$ cat src/rtl/alu_op_driver_pkg.sv
// rtl/alu_op_driver_pkg.sv - shared types and expected-result helper for the ALU command driver
package pck;

  typedef enum logic [1:0] {
    Add           = 2'd0,
    Sub           = 2'd1,
    Not_A         = 2'd2,
    ReductionOR_B = 2'd3
  } opcode_e;

  typedef struct packed {
    opcode_e          opcode;
    logic signed [3:0] a;
    logic signed [3:0] b;
  } alu_cmd_t;

  typedef enum logic [1:0] {
    IDLE = 2'd0,
    WAIT = 2'd1,
    RESP = 2'd2
  } drv_state_e;

  // Result the ALU should produce for one operation, sign-extended to 5 bits.
  function automatic logic signed [4:0] alu_expected(opcode_e op, logic signed [3:0] a,
                                                     logic signed [3:0] b);
    logic signed [4:0] ax;
    logic signed [4:0] bx;
    logic signed [4:0] res;
    ax = {a[3], a};
    bx = {b[3], b};
    unique case (op)
      Add:           res = ax + bx;
      Sub:           res = ax - bx;
      Not_A:         res = ~ax;
      ReductionOR_B: res = {4'b0000, |b};
      default:       res = 5'sd0;
    endcase
    return res;
  endfunction

endpackage

$ cat src/rtl/alu_op_driver_if.sv
// rtl/alu_op_driver_if.sv - command/ALU/response bundle; rsp_err exists only with ALU_OP_DRV_CHECK_EN
interface alu_op_driver_if;
  import pck::*;

  logic              cmd_valid;
  logic              cmd_ready;
  opcode_e           cmd_opcode;
  logic signed [3:0] cmd_a;
  logic signed [3:0] cmd_b;
  opcode_e           alu_opcode;
  logic signed [3:0] alu_a;
  logic signed [3:0] alu_b;
  logic signed [4:0] alu_c;
  logic              rsp_valid;
  logic              rsp_ready;
  logic signed [4:0] rsp_c;
  opcode_e           rsp_opcode;
`ifdef ALU_OP_DRV_CHECK_EN
  logic              rsp_err;
`endif

  // Host side: issues commands, models the ALU, consumes responses.
  modport master (
    output cmd_valid, cmd_opcode, cmd_a, cmd_b, alu_c, rsp_ready,
    input  cmd_ready, alu_opcode, alu_a, alu_b, rsp_valid, rsp_c, rsp_opcode
`ifdef ALU_OP_DRV_CHECK_EN
    , input rsp_err
`endif
  );

  // Driver side.
  modport slave (
    input  cmd_valid, cmd_opcode, cmd_a, cmd_b, alu_c, rsp_ready,
    output cmd_ready, alu_opcode, alu_a, alu_b, rsp_valid, rsp_c, rsp_opcode
`ifdef ALU_OP_DRV_CHECK_EN
    , output rsp_err
`endif
  );

endinterface

$ cat src/rtl/alu_cmd_fifo.sv
// rtl/alu_cmd_fifo.sv - command FIFO with wrapping pointers and a separate occupancy count
module alu_cmd_fifo
  import pck::*;
#(
  parameter int DEPTH = 4
) (
  input  logic     clk,
  input  logic     rst_n,
  input  logic     push,
  input  alu_cmd_t wdata,
  input  logic     pop,
  output alu_cmd_t rdata,
  output logic     full,
  output logic     empty
);

  localparam int AW = $clog2(DEPTH);
  localparam logic [AW:0] CNT_FULL = (AW + 1)'(DEPTH);
  localparam logic [AW:0] CNT_ONE  = (AW + 1)'(1);

  alu_cmd_t      mem_q [DEPTH];
  logic [AW-1:0] wr_ptr_q;
  logic [AW-1:0] rd_ptr_q;
  logic [AW:0]   count_q;
  logic          do_push;
  logic          do_pop;

  assign full    = (count_q == CNT_FULL);
  assign empty   = (count_q == '0);
  assign do_push = push && !full;
  assign do_pop  = pop && !empty;
  assign rdata   = mem_q[rd_ptr_q];

  // Storage: written on accepted pushes only; contents are don't-care until pushed.
  always_ff @(posedge clk) begin
    if (do_push) mem_q[wr_ptr_q] <= wdata;
  end

  // Pointers wrap modulo DEPTH; the count alone decides full/empty.
  always_ff @(posedge clk or negedge rst_n) begin
    if (!rst_n) begin
      wr_ptr_q <= '0;
      rd_ptr_q <= '0;
      count_q  <= '0;
    end else begin
      if (do_push) wr_ptr_q <= wr_ptr_q + 1'b1;
      if (do_pop)  rd_ptr_q <= rd_ptr_q + 1'b1;
      if (do_push && !do_pop)      count_q <= count_q + CNT_ONE;
      else if (do_pop && !do_push) count_q <= count_q - CNT_ONE;
    end
  end

endmodule

$ cat src/rtl/alu_op_driver.sv
// rtl/alu_op_driver.sv - issues buffered commands to the ALU one at a time; ALU_OP_DRV_CHECK_EN adds rsp_err
module alu_op_driver
  import pck::*;
#(
  parameter int DEPTH   = 4,
  parameter int ALU_LAT = 1
) (
  input logic            clk,
  input logic            reset,
  alu_op_driver_if.slave bus
);

  localparam int CW = (ALU_LAT < 2) ? 1 : $clog2(ALU_LAT + 1);

  alu_cmd_t          head;
  alu_cmd_t          cmd_in;
  logic              fifo_full;
  logic              fifo_empty;
  logic              push;
  logic              pop;

  drv_state_e        state_q;
  logic [CW-1:0]     cnt_q;
  opcode_e           alu_opcode_q;
  logic signed [3:0] alu_a_q;
  logic signed [3:0] alu_b_q;
  logic              rsp_valid_q;
  logic signed [4:0] rsp_c_q;
  opcode_e           rsp_opcode_q;
`ifdef ALU_OP_DRV_CHECK_EN
  logic              rsp_err_q;
`endif

  assign cmd_in = '{opcode: bus.cmd_opcode, a: bus.cmd_a, b: bus.cmd_b};
  assign push   = bus.cmd_valid && !fifo_full;
  assign pop    = (state_q == IDLE) && !fifo_empty;

  alu_cmd_fifo #(.DEPTH(DEPTH)) u_fifo (
    .clk   (clk),
    .rst_n (reset),
    .push  (push),
    .wdata (cmd_in),
    .pop   (pop),
    .rdata (head),
    .full  (fifo_full),
    .empty (fifo_empty)
  );

  assign bus.cmd_ready  = !fifo_full;
  assign bus.alu_opcode = alu_opcode_q;
  assign bus.alu_a      = alu_a_q;
  assign bus.alu_b      = alu_b_q;
  assign bus.rsp_valid  = rsp_valid_q;
  assign bus.rsp_c      = rsp_c_q;
  assign bus.rsp_opcode = rsp_opcode_q;
`ifdef ALU_OP_DRV_CHECK_EN
  assign bus.rsp_err    = rsp_err_q;
`endif

  // Issue / wait-out-latency / hold-response sequencer; one operation in flight at a time.
  always_ff @(posedge clk or negedge reset) begin
    if (!reset) begin
      state_q      <= IDLE;
      cnt_q        <= '0;
      alu_opcode_q <= Add;
      alu_a_q      <= '0;
      alu_b_q      <= '0;
      rsp_valid_q  <= 1'b0;
      rsp_c_q      <= '0;
      rsp_opcode_q <= Add;
`ifdef ALU_OP_DRV_CHECK_EN
      rsp_err_q    <= 1'b0;
`endif
    end else begin
      unique case (state_q)
        IDLE: begin
          if (!fifo_empty) begin
            alu_opcode_q <= head.opcode;
            alu_a_q      <= head.a;
            alu_b_q      <= head.b;
            cnt_q        <= CW'(ALU_LAT);
            state_q      <= WAIT;
          end
        end
        WAIT: begin
          if (cnt_q == '0) begin
            rsp_c_q      <= bus.alu_c;
            rsp_opcode_q <= alu_opcode_q;
            rsp_valid_q  <= 1'b1;
`ifdef ALU_OP_DRV_CHECK_EN
            rsp_err_q    <= (bus.alu_c != alu_expected(alu_opcode_q, alu_a_q, alu_b_q));
`endif
            state_q      <= RESP;
          end else begin
            cnt_q <= cnt_q - 1'b1;
          end
        end
        RESP: begin
          if (bus.rsp_ready) begin
            rsp_valid_q <= 1'b0;
`ifdef ALU_OP_DRV_CHECK_EN
            rsp_err_q   <= 1'b0;
`endif
            state_q     <= IDLE;
          end
        end
        default: state_q <= IDLE;
      endcase
    end
  end

endmodule

$ cat src/flat_wrapper.sv
// flat-port wrapper written by rule: the top's interface ports become plain ports
module alu_op_driver_flat import pck::*;
#(
  parameter int DEPTH   = 4,
  parameter int ALU_LAT = 1
)
  (clk, reset, bus_cmd_valid, bus_cmd_opcode, bus_cmd_a, bus_cmd_b, bus_alu_c, bus_rsp_ready, bus_cmd_ready, bus_alu_opcode, bus_alu_a, bus_alu_b, bus_rsp_valid, bus_rsp_c, bus_rsp_opcode);
  alu_op_driver_if bus_i ();
  input logic clk;
  input logic reset;
  input wire logic [$bits(bus_i.cmd_valid)-1:0] bus_cmd_valid;
  input wire logic [$bits(bus_i.cmd_opcode)-1:0] bus_cmd_opcode;
  input wire logic [$bits(bus_i.cmd_a)-1:0] bus_cmd_a;
  input wire logic [$bits(bus_i.cmd_b)-1:0] bus_cmd_b;
  input wire logic [$bits(bus_i.alu_c)-1:0] bus_alu_c;
  input wire logic [$bits(bus_i.rsp_ready)-1:0] bus_rsp_ready;
  output wire logic [$bits(bus_i.cmd_ready)-1:0] bus_cmd_ready;
  output wire logic [$bits(bus_i.alu_opcode)-1:0] bus_alu_opcode;
  output wire logic [$bits(bus_i.alu_a)-1:0] bus_alu_a;
  output wire logic [$bits(bus_i.alu_b)-1:0] bus_alu_b;
  output wire logic [$bits(bus_i.rsp_valid)-1:0] bus_rsp_valid;
  output wire logic [$bits(bus_i.rsp_c)-1:0] bus_rsp_c;
  output wire logic [$bits(bus_i.rsp_opcode)-1:0] bus_rsp_opcode;
  assign bus_i.cmd_valid = bus_cmd_valid;
  assign bus_i.cmd_opcode = bus_cmd_opcode;
  assign bus_i.cmd_a = bus_cmd_a;
  assign bus_i.cmd_b = bus_cmd_b;
  assign bus_i.alu_c = bus_alu_c;
  assign bus_i.rsp_ready = bus_rsp_ready;
  assign bus_cmd_ready = bus_i.cmd_ready;
  assign bus_alu_opcode = bus_i.alu_opcode;
  assign bus_alu_a = bus_i.alu_a;
  assign bus_alu_b = bus_i.alu_b;
  assign bus_rsp_valid = bus_i.rsp_valid;
  assign bus_rsp_c = bus_i.rsp_c;
  assign bus_rsp_opcode = bus_i.rsp_opcode;
  alu_op_driver #(.DEPTH(DEPTH), .ALU_LAT(ALU_LAT)) u_core (.clk(clk), .reset(reset), .bus(bus_i));
endmodule
$ cat config.mk
export PLATFORM = ihp-sg13g2
export DESIGN_NAME = alu_op_driver_flat
export DESIGN_NICKNAME = d
export VERILOG_FILES = /design/src/rtl/alu_op_driver_pkg.sv /design/src/rtl/alu_op_driver_if.sv /design/src/rtl/alu_cmd_fifo.sv /design/src/rtl/alu_op_driver.sv /design/src/flat_wrapper.sv
export SDC_FILE = /design/constraint.sdc
export NUM_CORES = 1
export LEC_CHECK = 0
export ABC_AREA = 1
export BUFFER_PORTS_ARGS = -buffer_cell sg13g2_buf_4
export CORE_MARGIN = 18
export CORE_UTILIZATION = 27
export DETAILED_ROUTE_END_ITERATION = 10
export GPL_TIMING_DRIVEN = 0
export PLACE_DENSITY = 0.47
export SKIP_LAST_GASP = 1
export SLEW_MARGIN = 20
export SYNTH_ARGS = -nofsm -noshare
export SYNTH_HDL_FRONTEND = slang
export SYNTH_HIERARCHICAL = 1
export SYNTH_SLANG_ARGS = --single-unit
$ cat constraint.sdc
create_clock -name clk -period 2.5 [get_ports clk]
set_clock_uncertainty 0.05 [all_clocks]
set_input_delay 0.25 -clock clk [delete_from_list [all_inputs] [get_ports clk]]
set_output_delay 0.25 -clock clk [all_outputs]
set_load 0.05 [all_outputs]
==> flow_summary.toml, run 1 <==
[global_routing]
antenna_found_initial = 0
track_usage = 0.0532
grt-ovfl-total = 0
grt_pass1_vias = 2720
grt_max_degree = 17
grt_pass1_wl_microns = 18400

[sta]
rsz0062_at_grt = "false"
hold_slack_ns = 0.0722
period_share = 0.609
hold_violations = 0
min_period_ns = 1.52
setup_viol = 0
worst_slew_pin_slew_ns = 0.270
tns_ns = 0
clock.fmax_mhz = 656
drv_fanout = 1
max-slew-margin-rel = 0.892
drv_slew = 0

[clock_tree]
cts_setup_buffers = 0
htree_levels = 4
cts.sinks = 68
numCtsBuffers = 17
clk_pin_slew_ns = 0.03
hold_buffers = 0
ctsLongestPathBuffers = 2
cts_tree = "built"
cts_root_buffer = "buf_8"
cts_resized = 0
worstSkewPairLatency_ns = 0.30

[power_and_ir_drop]
power_density_mw_per_mm2 = 710
leakage_nw = 833
ir_drop_uv = 6510

[setup_path]
required_ns = 2.60
critPathLaunchType = "flop"
path_max_fanout = 8
crit_start = "u_core/u_fifo/count_q[0]"
regToRegSetupSlack_ns = 0.98
setup.worst_path.class = "reg -> reg"
worstSetupEndpointType = "flop"
crit_path_end = "u_core/u_fifo/mem_q[0][9]"
cp.arrival_ns = 1.62
rr_startpoint = "u_core/u_fifo/count_q[0]"
r2r-end = "u_core/u_fifo/mem_q[0][9]"
reg2reg_depth = 10

[floorplanning]
core-area_sq_mm = 0.0201
ios = 38
die_y_microns = 180
fp.dieArea_sq_mm = 0.0324
die_w_microns = 180
n_tap_cell = 0
rows = 37
initial_core_util = 0.279

[yosys]
synthesis.area_sq_mm = 0.00559
synth_seq_area_share = 0.596
synth_warnings = 5
syn_area_per_cell_sq_um = 16.5
synthCells = 338
ys_types = 20
ys_ff_latch = 68

[cells_and_area]
postLayoutCellArea_sq_mm = 0.00741
fin_nets = 477
antenna_cells = 0
drive_gt1_frac = 0.165
syn2layout_area_growth_pct = 32.5

[drt]
drc = 0
drt-wirelength-per-cell_microns = 25.7
ant_nets = 0
first_pass_iters = 4
drt_iter0_markers = 102
wl_microns = 12000
vias = 2542
via_per_inst = 5.43

[place]
hpwl_microns = 8970
placed_area_sq_mm = 0.00659
portBuffers = 37
gp_congestion = 0.461

[job]
cap_violations = 0

[min_path]
hold_path.class = "in -> reg"
hold_depth = 2

[status]
violations = "fanout limit"
status = "complete, but fails checks"
per-layer routing:
metal / wire (microns) / global-route usage / up-vias
Metal1: - / - / 1371
Metal2: 5970 / 0.124 / 1121
Metal5: 0 / 0 / -
Metal3: 5710 / 0.0891 / 50
Metal4: 348 / 0.00377 / 0
cell usage after synthesis:
cell type | count | area, sq um
a21oi_1 | 22 | 200
xnor2_1 | 6 | 87.1
inv_2 | 1 | 7.26
nand3b_1 | 1 | 12.7
nor2_1 | 1 | 7.26
xor2_1 | 1 | 14.5
buf_2 | 6 | 54.4
buf_1 | 6 | 43.5
buf_4 | 6 | 87.1
a21oi_2 | 1 | 14.5
nand2_1 | 110 | 798
a22oi_1 | 10 | 108
nor2_2 | 4 | 43.5
o21ai_1 | 41 | 372
dfrbpq_1 | 68 | 3330
nand2_2 | 5 | 54.4
nand3_1 | 23 | 209
tiehi | 1 | 7.26
nor2b_1 | 1 | 9.07
inv_1 | 24 | 131
placed cells by master (no fill, tap or decap), types with 4 or more instances in the layout:
cell | netlist | layout
nand2_1 | 110 | 110
dfrbpq_1 | 68 | 68
buf_4 | 6 | 43
o21ai_1 | 41 | 41
tiehi | 1 | 40
inv_1 | 24 | 36
buf_1 | 6 | 31
nand3_1 | 23 | 23
a21oi_1 | 22 | 22
buf_16 | 0 | 16
a22oi_1 | 10 | 10
buf_2 | 6 | 6
xnor2_1 | 6 | 6
nand2_2 | 5 | 5
nor2_2 | 4 | 4
area by class of cell:
cell class / count / area [sq um]
plain buffers: 18 / 185
clock buffers: 17 / 749
clock inverters: 12 / 65.3
fillers: 1302 / 12700
inverters: 25 / 138
multi-input cells: 226 / 1930
flip-flops and latches: 68 / 3330
tie cells: 40 / 290
repair buffers: 62 / 719
kinds of logic (layout without fill, tap and decap cells):
group,count (synthesis),in the layout,synth area share
other,1,40,0.00130
AO/OA/AOI/OAI,74,74,0.124
buffers and inverters,43,134,0.0578
AND/OR/NAND/NOR,145,145,0.203
flip-flops,68,68,0.596
XOR/XNOR,7,7,0.0182
per-stage QoR:
stage	cells	total power [mW]	util	worst slack [ns]
final	468	5.26	0.369	0.977
after global routing	468	5.55	0.369	0.797
after CTS	468	5.31	0.369	0.950
after detailed placement	439	3.92	0.328	0.968
after global placement	414	3.81	0.319	1.19
after floorplan	377	3.32	-	1.33
worst max-delay path, cell delays in order, from the launching register on:
cell and delay [ns]:
dfrbpq_1 0.23, nor2_2 0.10, nand2_2 0.05, inv_1 0.04, nor2b_1 0.13, inv_1 0.07
a21oi_2 0.10, nand3_1 0.13, buf_2 0.13, buf_1 0.20, o21ai_1 0.14
where the power goes:
group	internal (mW)	switching (mW)
Combinational	0.548	0.970
Clock	0.970	0.398
Sequential	2.19	0.182
Total	3.71	1.55
how the worst min path moves through the flow:
stage                                          from  slack [ns]                   endpoint
after floorplan           u_core/u_fifo/wr_ptr_q[0]        0.21  u_core/u_fifo/wr_ptr_q[0]
final                                 bus_rsp_ready        0.07          u_core/state_q[1]
after CTS                             bus_rsp_ready        0.06          u_core/state_q[1]
after global routing                  bus_rsp_ready        0.06          u_core/state_q[1]
after global placement    u_core/u_fifo/wr_ptr_q[0]        0.22  u_core/u_fifo/wr_ptr_q[0]
after detailed placement  u_core/u_fifo/wr_ptr_q[0]        0.22  u_core/u_fifo/wr_ptr_q[0]
state kept, by name, summed over array words and instances, names as in the netlist:
register,count
u_core/cnt_q,1
u_core/state_q,2
u_core/u_fifo/mem_q,40
u_core/bus.rsp_valid,1
u_core/bus.rsp_c,5
u_core/u_fifo/count_q,3
u_core/bus.alu_opcode,2
u_core/bus.alu_b,4
u_core/u_fifo/rd_ptr_q,2
u_core/u_fifo/wr_ptr_q,2
u_core/bus.rsp_opcode,2
u_core/bus.alu_a,4
(Power assumes the default switching activity.)
==> inputs of run 2 (changes only) <==
Settings changed: ABC_AREA 1 to 0, PLACE_DENSITY 0.47 to 0.48.
Clock period 2.5 ns to 1.3 ns, I/O delays scaled along.
==> flow_summary.toml, run 2 <==
[power_and_ir_drop]
power_frac_comb = 0.317
ir_drop_uv = 14900
p_sw_frac = 0.240
p_switching_mw = 2.57
p_int_mw = 8.16
clockPowerShare = 0.245
power_frac_seq = 0.438
power_density_mw_per_mm2 = 1360
leakage_nw = 828

[place]
dp_slack_ns = -0.740
place_inst = 294
gp_congestion = 0.464
portBuffers = 37
hpwl_microns = 6680

[clock_tree]
clk_pin_slew_ns = 0.03
numCtsBuffers = 17
cts_root_buffer = "buf_8"
worstSkewPairLatency_ns = 0.29
ctsLongestPathBuffers = 2
cts.sinks = 68
htree_levels = 4
cts_tree = "built"

[setup_path]
critPathLaunchType = "flop"
required_ns = 1.42
cp.arrival_ns = 1.37
worstSetupEndpointType = "flop"
path_max_fanout = 8
setup.worst_path.class = "reg -> reg"
regToRegSetupSlack_ns = 0.05

[cells_and_area]
regMostFlops = "u_core/u_fifo/mem_q"
antenna_cells = 0
largest_register_ffs = 40
final_common_cell = "dfrbpq_1"
stdcell_count = 363
fill_cells = 1196
drive_gt1_frac = 0.256
seqCellArea_sq_mm = 0.00334
syn2layout_area_growth_pct = 42.0
mostFrequentLayoutCells = "65 x dfrbpq_1, 59 x mux2_1, 40 x tiehi"
fin_nets = 372
multi_input_area_sq_mm = 0.00197
final_core_util = 0.394

[sta]
rsz0062_at_grt = "true"
period_share = 0.963
hold_violations = 0
setup_viol = 0
max-slew-margin-rel = 0.887
setup_ws_ns = 0.0483
drv_fanout = 1
min_period_ns = 1.25
worst_slew_pin_slew_ns = 0.283
drv_slew = 0
clock.fmax_mhz = 799

[drt]
via_per_inst = 5.48
vias = 1988
ant_nets = 0
drt_iter0_markers = 88
drc = 0
first_pass_iters = 4
wl_microns = 9790
drt-wirelength-per-cell_microns = 27.0

[yosys]
synth_seq_area_share = 0.600
ys_types = 31
synth.top_cell.area_share = 0.600
synthesis.area_sq_mm = 0.00555
ys_top_cells_by_area = "dfrbpq_1 60%, mux2_1 19%, mux4_1 6.9%, buf_8 2.6%, nor3_1 0.98%"
syn_area_per_cell_sq_um = 27.3
synthCells = 203
ys_ff_latch = 68
yosysTopAreaCell = "dfrbpq_1"
yosysMostFrequentCell = "dfrbpq_1"
synthFlopType = "dfrbpq_1"
synth_commonest_cells = "68 x dfrbpq_1, 59 x mux2_1, 10 x mux4_1"
synth_warnings = 5

[min_path]
hold_path.class = "in -> reg"

[floorplanning]
rows = 37
ios = 38
core-area_sq_mm = 0.0200
fp.dieArea_sq_mm = 0.0322
die_w_microns = 179
n_tap_cell = 0
initial_core_util = 0.277
die_y_microns = 179

[global_routing]
grt_max_degree = 17
grt_pass1_vias = 2197
antenna_found_initial = 0
grt_pass1_wl_microns = 15200
track_usage = 0.0443
grt-ovfl-total = 0

[status]
violations = "fanout limit"
status = "complete, but fails checks"

[job]
cap_violations = 0
run 2: cell count changes in the layout (fill, tap and decap cells not counted), sizes merged, moves of 8 or more:
| cell | delta |
|---|---|
| nand2 | -107 |
| mux4 | +10 |
| nor3 | +8 |
| dlygate4sd3 | +15 |
| o21ai | -37 |
| inv | -19 |
| nand3 | -21 |
| mux2 | +59 |
| buf | +8 |
| a21oi | -17 |
| a22oi | -10 |
run 2: path summary, 6_finish.rpt:
path,startpoint,to,depth (start not counted)
max,u_core/u_fifo/count_q[1],u_core/u_fifo/mem_q[1][3],11
min,bus_rsp_ready,u_core/bus.rsp_valid,4
max reg2reg,u_core/u_fifo/count_q[1],u_core/u_fifo/mem_q[1][3],11
min reg2reg,u_core/state_q[1],u_core/state_q[0],1
max in group asynchronous,reset,u_core/u_fifo/rd_ptr_q[1],3
min in group asynchronous,reset,u_core/u_fifo/count_q[0],2
run 2: power by group through the flow:
stage                     Combinational (mW)  Clock [mW]  Sequential [mW]
final                                   3.40        2.63             4.70
after CTS                               3.40        2.67             4.73
after detailed placement                3.12           0             4.74
after global placement                  3.02           0             4.73
after floorplan                         1.91           0             5.05
after global routing                    3.67        2.76             4.80
run 2: what timing repair did:
action	4_1_cts	5_1_grt
pin swaps	3	2
hold buffers	15	0
endpoints found under the setup margin	57	38
resized for setup	34	3
setup buffers	15	13
hold endpoints to repair	45	0
run 2: cells by family after synthesis:
group,synth area share
compound gates,0.0196
simple gates,0.0559
other cells,0.00131
buf+inv,0.0481
mux,0.262
flops,0.600
xor+xnor,0.0131
run 2: final cells by class:
class / count / area share
Multi-Input combinational cell: 117 / 0.250
Sequential cell: 68 / 0.424
Clock buffer: 17 / 0.0951
Clock inverter: 12 / 0.00829
Inverter: 6 / 0.00438
Buffer: 9 / 0.0219
Tie cell: 40 / 0.0369
Timing Repair Buffer: 94 / 0.159
run 2: worst max-delay path, stage by stage (launching register included):
cell	delay, ns
dfrbpq_2	0.21
nor2_2	0.05
nand2_2	0.04
inv_2	0.04
nor2b_2	0.07
buf_8	0.09
nand2_2	0.05
a21oi_2	0.08
nor2b_2	0.13
buf_8	0.09
buf_16	0.07
mux2_1	0.15
run 2: per-stage QoR:
step,power (mW),cell area [sq um],setup TNS [ns],hold WS (ns)
after floorplan,6.96,5830,0,0.177
after global placement,7.76,6370,-1.47,0.230
after detailed placement,7.85,6480,-27.88,0.223
after CTS,10.8,7790,0,0.0109
after global routing,11.2,7880,-0.497,0.0284
final,10.7,7880,0,0.0318
run 2: metal layers:
metal   GRT usage  vias to the layer above  wire length (microns)
Metal4          0                        0                     68
Metal5          0                        -                      0
Metal2      0.104                      895                   5030
Metal3     0.0761                       19                   4690
Metal1          -                     1074                      -
==> inputs of run 3 (changes only) <==
Settings changed: PLACE_DENSITY 0.48 to 0.49.
==> flow_summary.toml, run 3 (synthesis gave the netlist of run 2 again) <==
[floorplanning]
ios = 38
die_y_microns = 179
n_tap_cell = 0
rows = 37
initial_core_util = 0.277
die_w_microns = 179
core-area_sq_mm = 0.0200
fp.dieArea_sq_mm = 0.0322

[clock_tree]
worstSkewPairLatency_ns = 0.29
numCtsBuffers = 17
cts.sinks = 68
cts_root_buffer = "buf_8"
htree_levels = 4
cts_tree = "built"
ctsLongestPathBuffers = 2
clk_pin_slew_ns = 0.03
hold_buffers = 14

[global_routing]
track_usage = 0.0442
antenna_found_initial = 0
grt-ovfl-total = 0
grt_pass1_wl_microns = 15100
grt_pass1_vias = 2178
grt_max_degree = 17

[sta]
setup_viol = 0
clock.fmax_mhz = 813
rsz0062_at_grt = "true"
drv_slew = 0
drv_fanout = 1
hold_violations = 0
worst_slew_pin_slew_ns = 0.292
max-slew-margin-rel = 0.884
period_share = 0.946
hold_slack_ns = 0.000333
min_period_ns = 1.23

[setup_path]
rr_startpoint = "u_core/u_fifo/count_q[0]"
crit_chain = "buf_1 > nor3_2 > nor3_2 > buf_8 > buf_8 > buf_16 > inv_1 > nor3_1 > a21oi_1 > mux2_1"
path_max_fanout = 8
slowest_stage = "dfrbpq_2"
r2r-end = "u_core/u_fifo/count_q[1]"
worstSetupEndpointType = "flop"
setup.worst_path.class = "reg -> reg"
crit_path_max_incr_delay_ns = 0.21
reg2reg_depth = 10
critPathLaunchType = "flop"
cp.arrival_ns = 1.35
required_ns = 1.42
regToRegSetupSlack_ns = 0.07

[place]
hpwl_microns = 6810
gp_congestion = 0.462
portBuffers = 37

[cells_and_area]
syn2layout_area_growth_pct = 43.0
final_common_cell = "dfrbpq_1"
regMostFlops = "u_core/u_fifo/mem_q"
drive_gt1_frac = 0.255
fin_nets = 374
seqCellArea_sq_mm = 0.00334
antenna_cells = 0
mostFrequentLayoutCells = "65 x dfrbpq_1, 59 x mux2_1, 40 x tiehi"
largest_register_ffs = 40
multi_input_area_sq_mm = 0.00196
fill_cells = 1187

[status]
status = "complete, but fails checks"
violations = "fanout limit"

[drt]
ant_nets = 0
drt-wirelength-per-cell_microns = 26.9
vias = 1974
drc = 0
drt_iter0_markers = 69
wl_microns = 9810
via_per_inst = 5.41
first_pass_iters = 5

[power_and_ir_drop]
power_density_mw_per_mm2 = 1370
leakage_nw = 828
ir_drop_uv = 10600
power_mw = 10.8

[job]
cap_violations = 0

[min_path]
hold_depth = 2
min_from = "bus_cmd_a[0]"
hold_path.class = "in -> reg"
whs_endpoint = "u_core/u_fifo/mem_q[2][4]"
[run 3: changes by cell type in the layout (fill, tap and decap cells not counted)]
cell | previous run | this run
nand2_2 | 3 | 2
nor3_1 | 4 | 5
buf_8 | 12 | 14
buf_16 | 18 | 19
dlygate4sd3_1 | 15 | 14
nand2_1 | 5 | 6
nor3_2 | 4 | 3
buf_1 | 33 | 34
buf_4 | 39 | 38
[run 3: worst max-delay path by stage]
stage	startpoint	end	slack [ns]	cells past startpoint
final	u_core/u_fifo/count_q[0]	u_core/u_fifo/count_q[1]	0.07	10
after global routing	u_core/u_fifo/count_q[0]	u_core/u_fifo/mem_q[1][4]	-0.02	10
after CTS	u_core/u_fifo/count_q[0]	u_core/u_fifo/mem_q[1][4]	-0.04	12
after detailed placement	u_core/u_fifo/count_q[0]	u_core/u_fifo/mem_q[1][7]	-0.76	14
after global placement	u_core/u_fifo/count_q[0]	u_core/u_fifo/mem_q[1][7]	-0.08	11
after floorplan	u_core/u_fifo/count_q[0]	u_core/u_fifo/mem_q[1][0]	0.03	11
[run 3: cell type report]
class	instances	share of cell area
Buffer	9	0.0217
Clock buffer	17	0.0944
Clock inverter	12	0.00823
Inverter	6	0.00434
Multi-Input combinational cell	117	0.247
Sequential cell	68	0.421
Tie cell	40	0.0366
Timing Repair Buffer	96	0.167
[run 3: power breakdown]
part | total, mW | internal, mW | switching (mW)
clock | 2.63 | 1.86 | 0.761
combinational | 3.51 | 2.08 | 1.44
sequential | 4.70 | 4.31 | 0.391
[run 3: through the flow]
| stage | cells | instance area, sq um | setup WS (ns) | utilization | TNS [ns] |
|---|---|---|---|---|---|
| finish | 365 | 7930 | 0.0698 | 0.397 | 0 |
| global route | 365 | 7930 | -0.0176 | 0.397 | -0.0949 |
| CTS | 356 | 7840 | -0.0446 | 0.392 | -0.487 |
| detailed placement | 293 | 6470 | -0.757 | 0.323 | -27.93 |
| global placement | 279 | 6370 | -0.0798 | 0.318 | -1.37 |
| floorplan | 242 | 5830 | 0.0263 | - | 0 |
[run 3: layer usage]
layer	track usage	part of all wire	vias to the layer above	wire length [microns]
Metal1	-	-	1066	-
Metal2	0.106	0.52	896	5090
Metal3	0.0743	0.48	12	4670
Metal4	0	0.0043	0	42
Metal5	0	0	-	0
[run 3: critical path, delay by kind of cell (launching register included)]
kind	cells	cell delay (ns)
buf+inv	5	0.41
simple gates	3	0.26
mux	1	0.12
flops	1	0.21
compound gates	1	0.05
[run 3: repair_timing]
action | in CTS | in global routing
gates resized for setup | 36 | 3
pin swaps | 3 | 3
hold endpoints to repair | 44 | 4
endpoints found under the setup margin | 57 | 40
setup buffers | 22 | 11
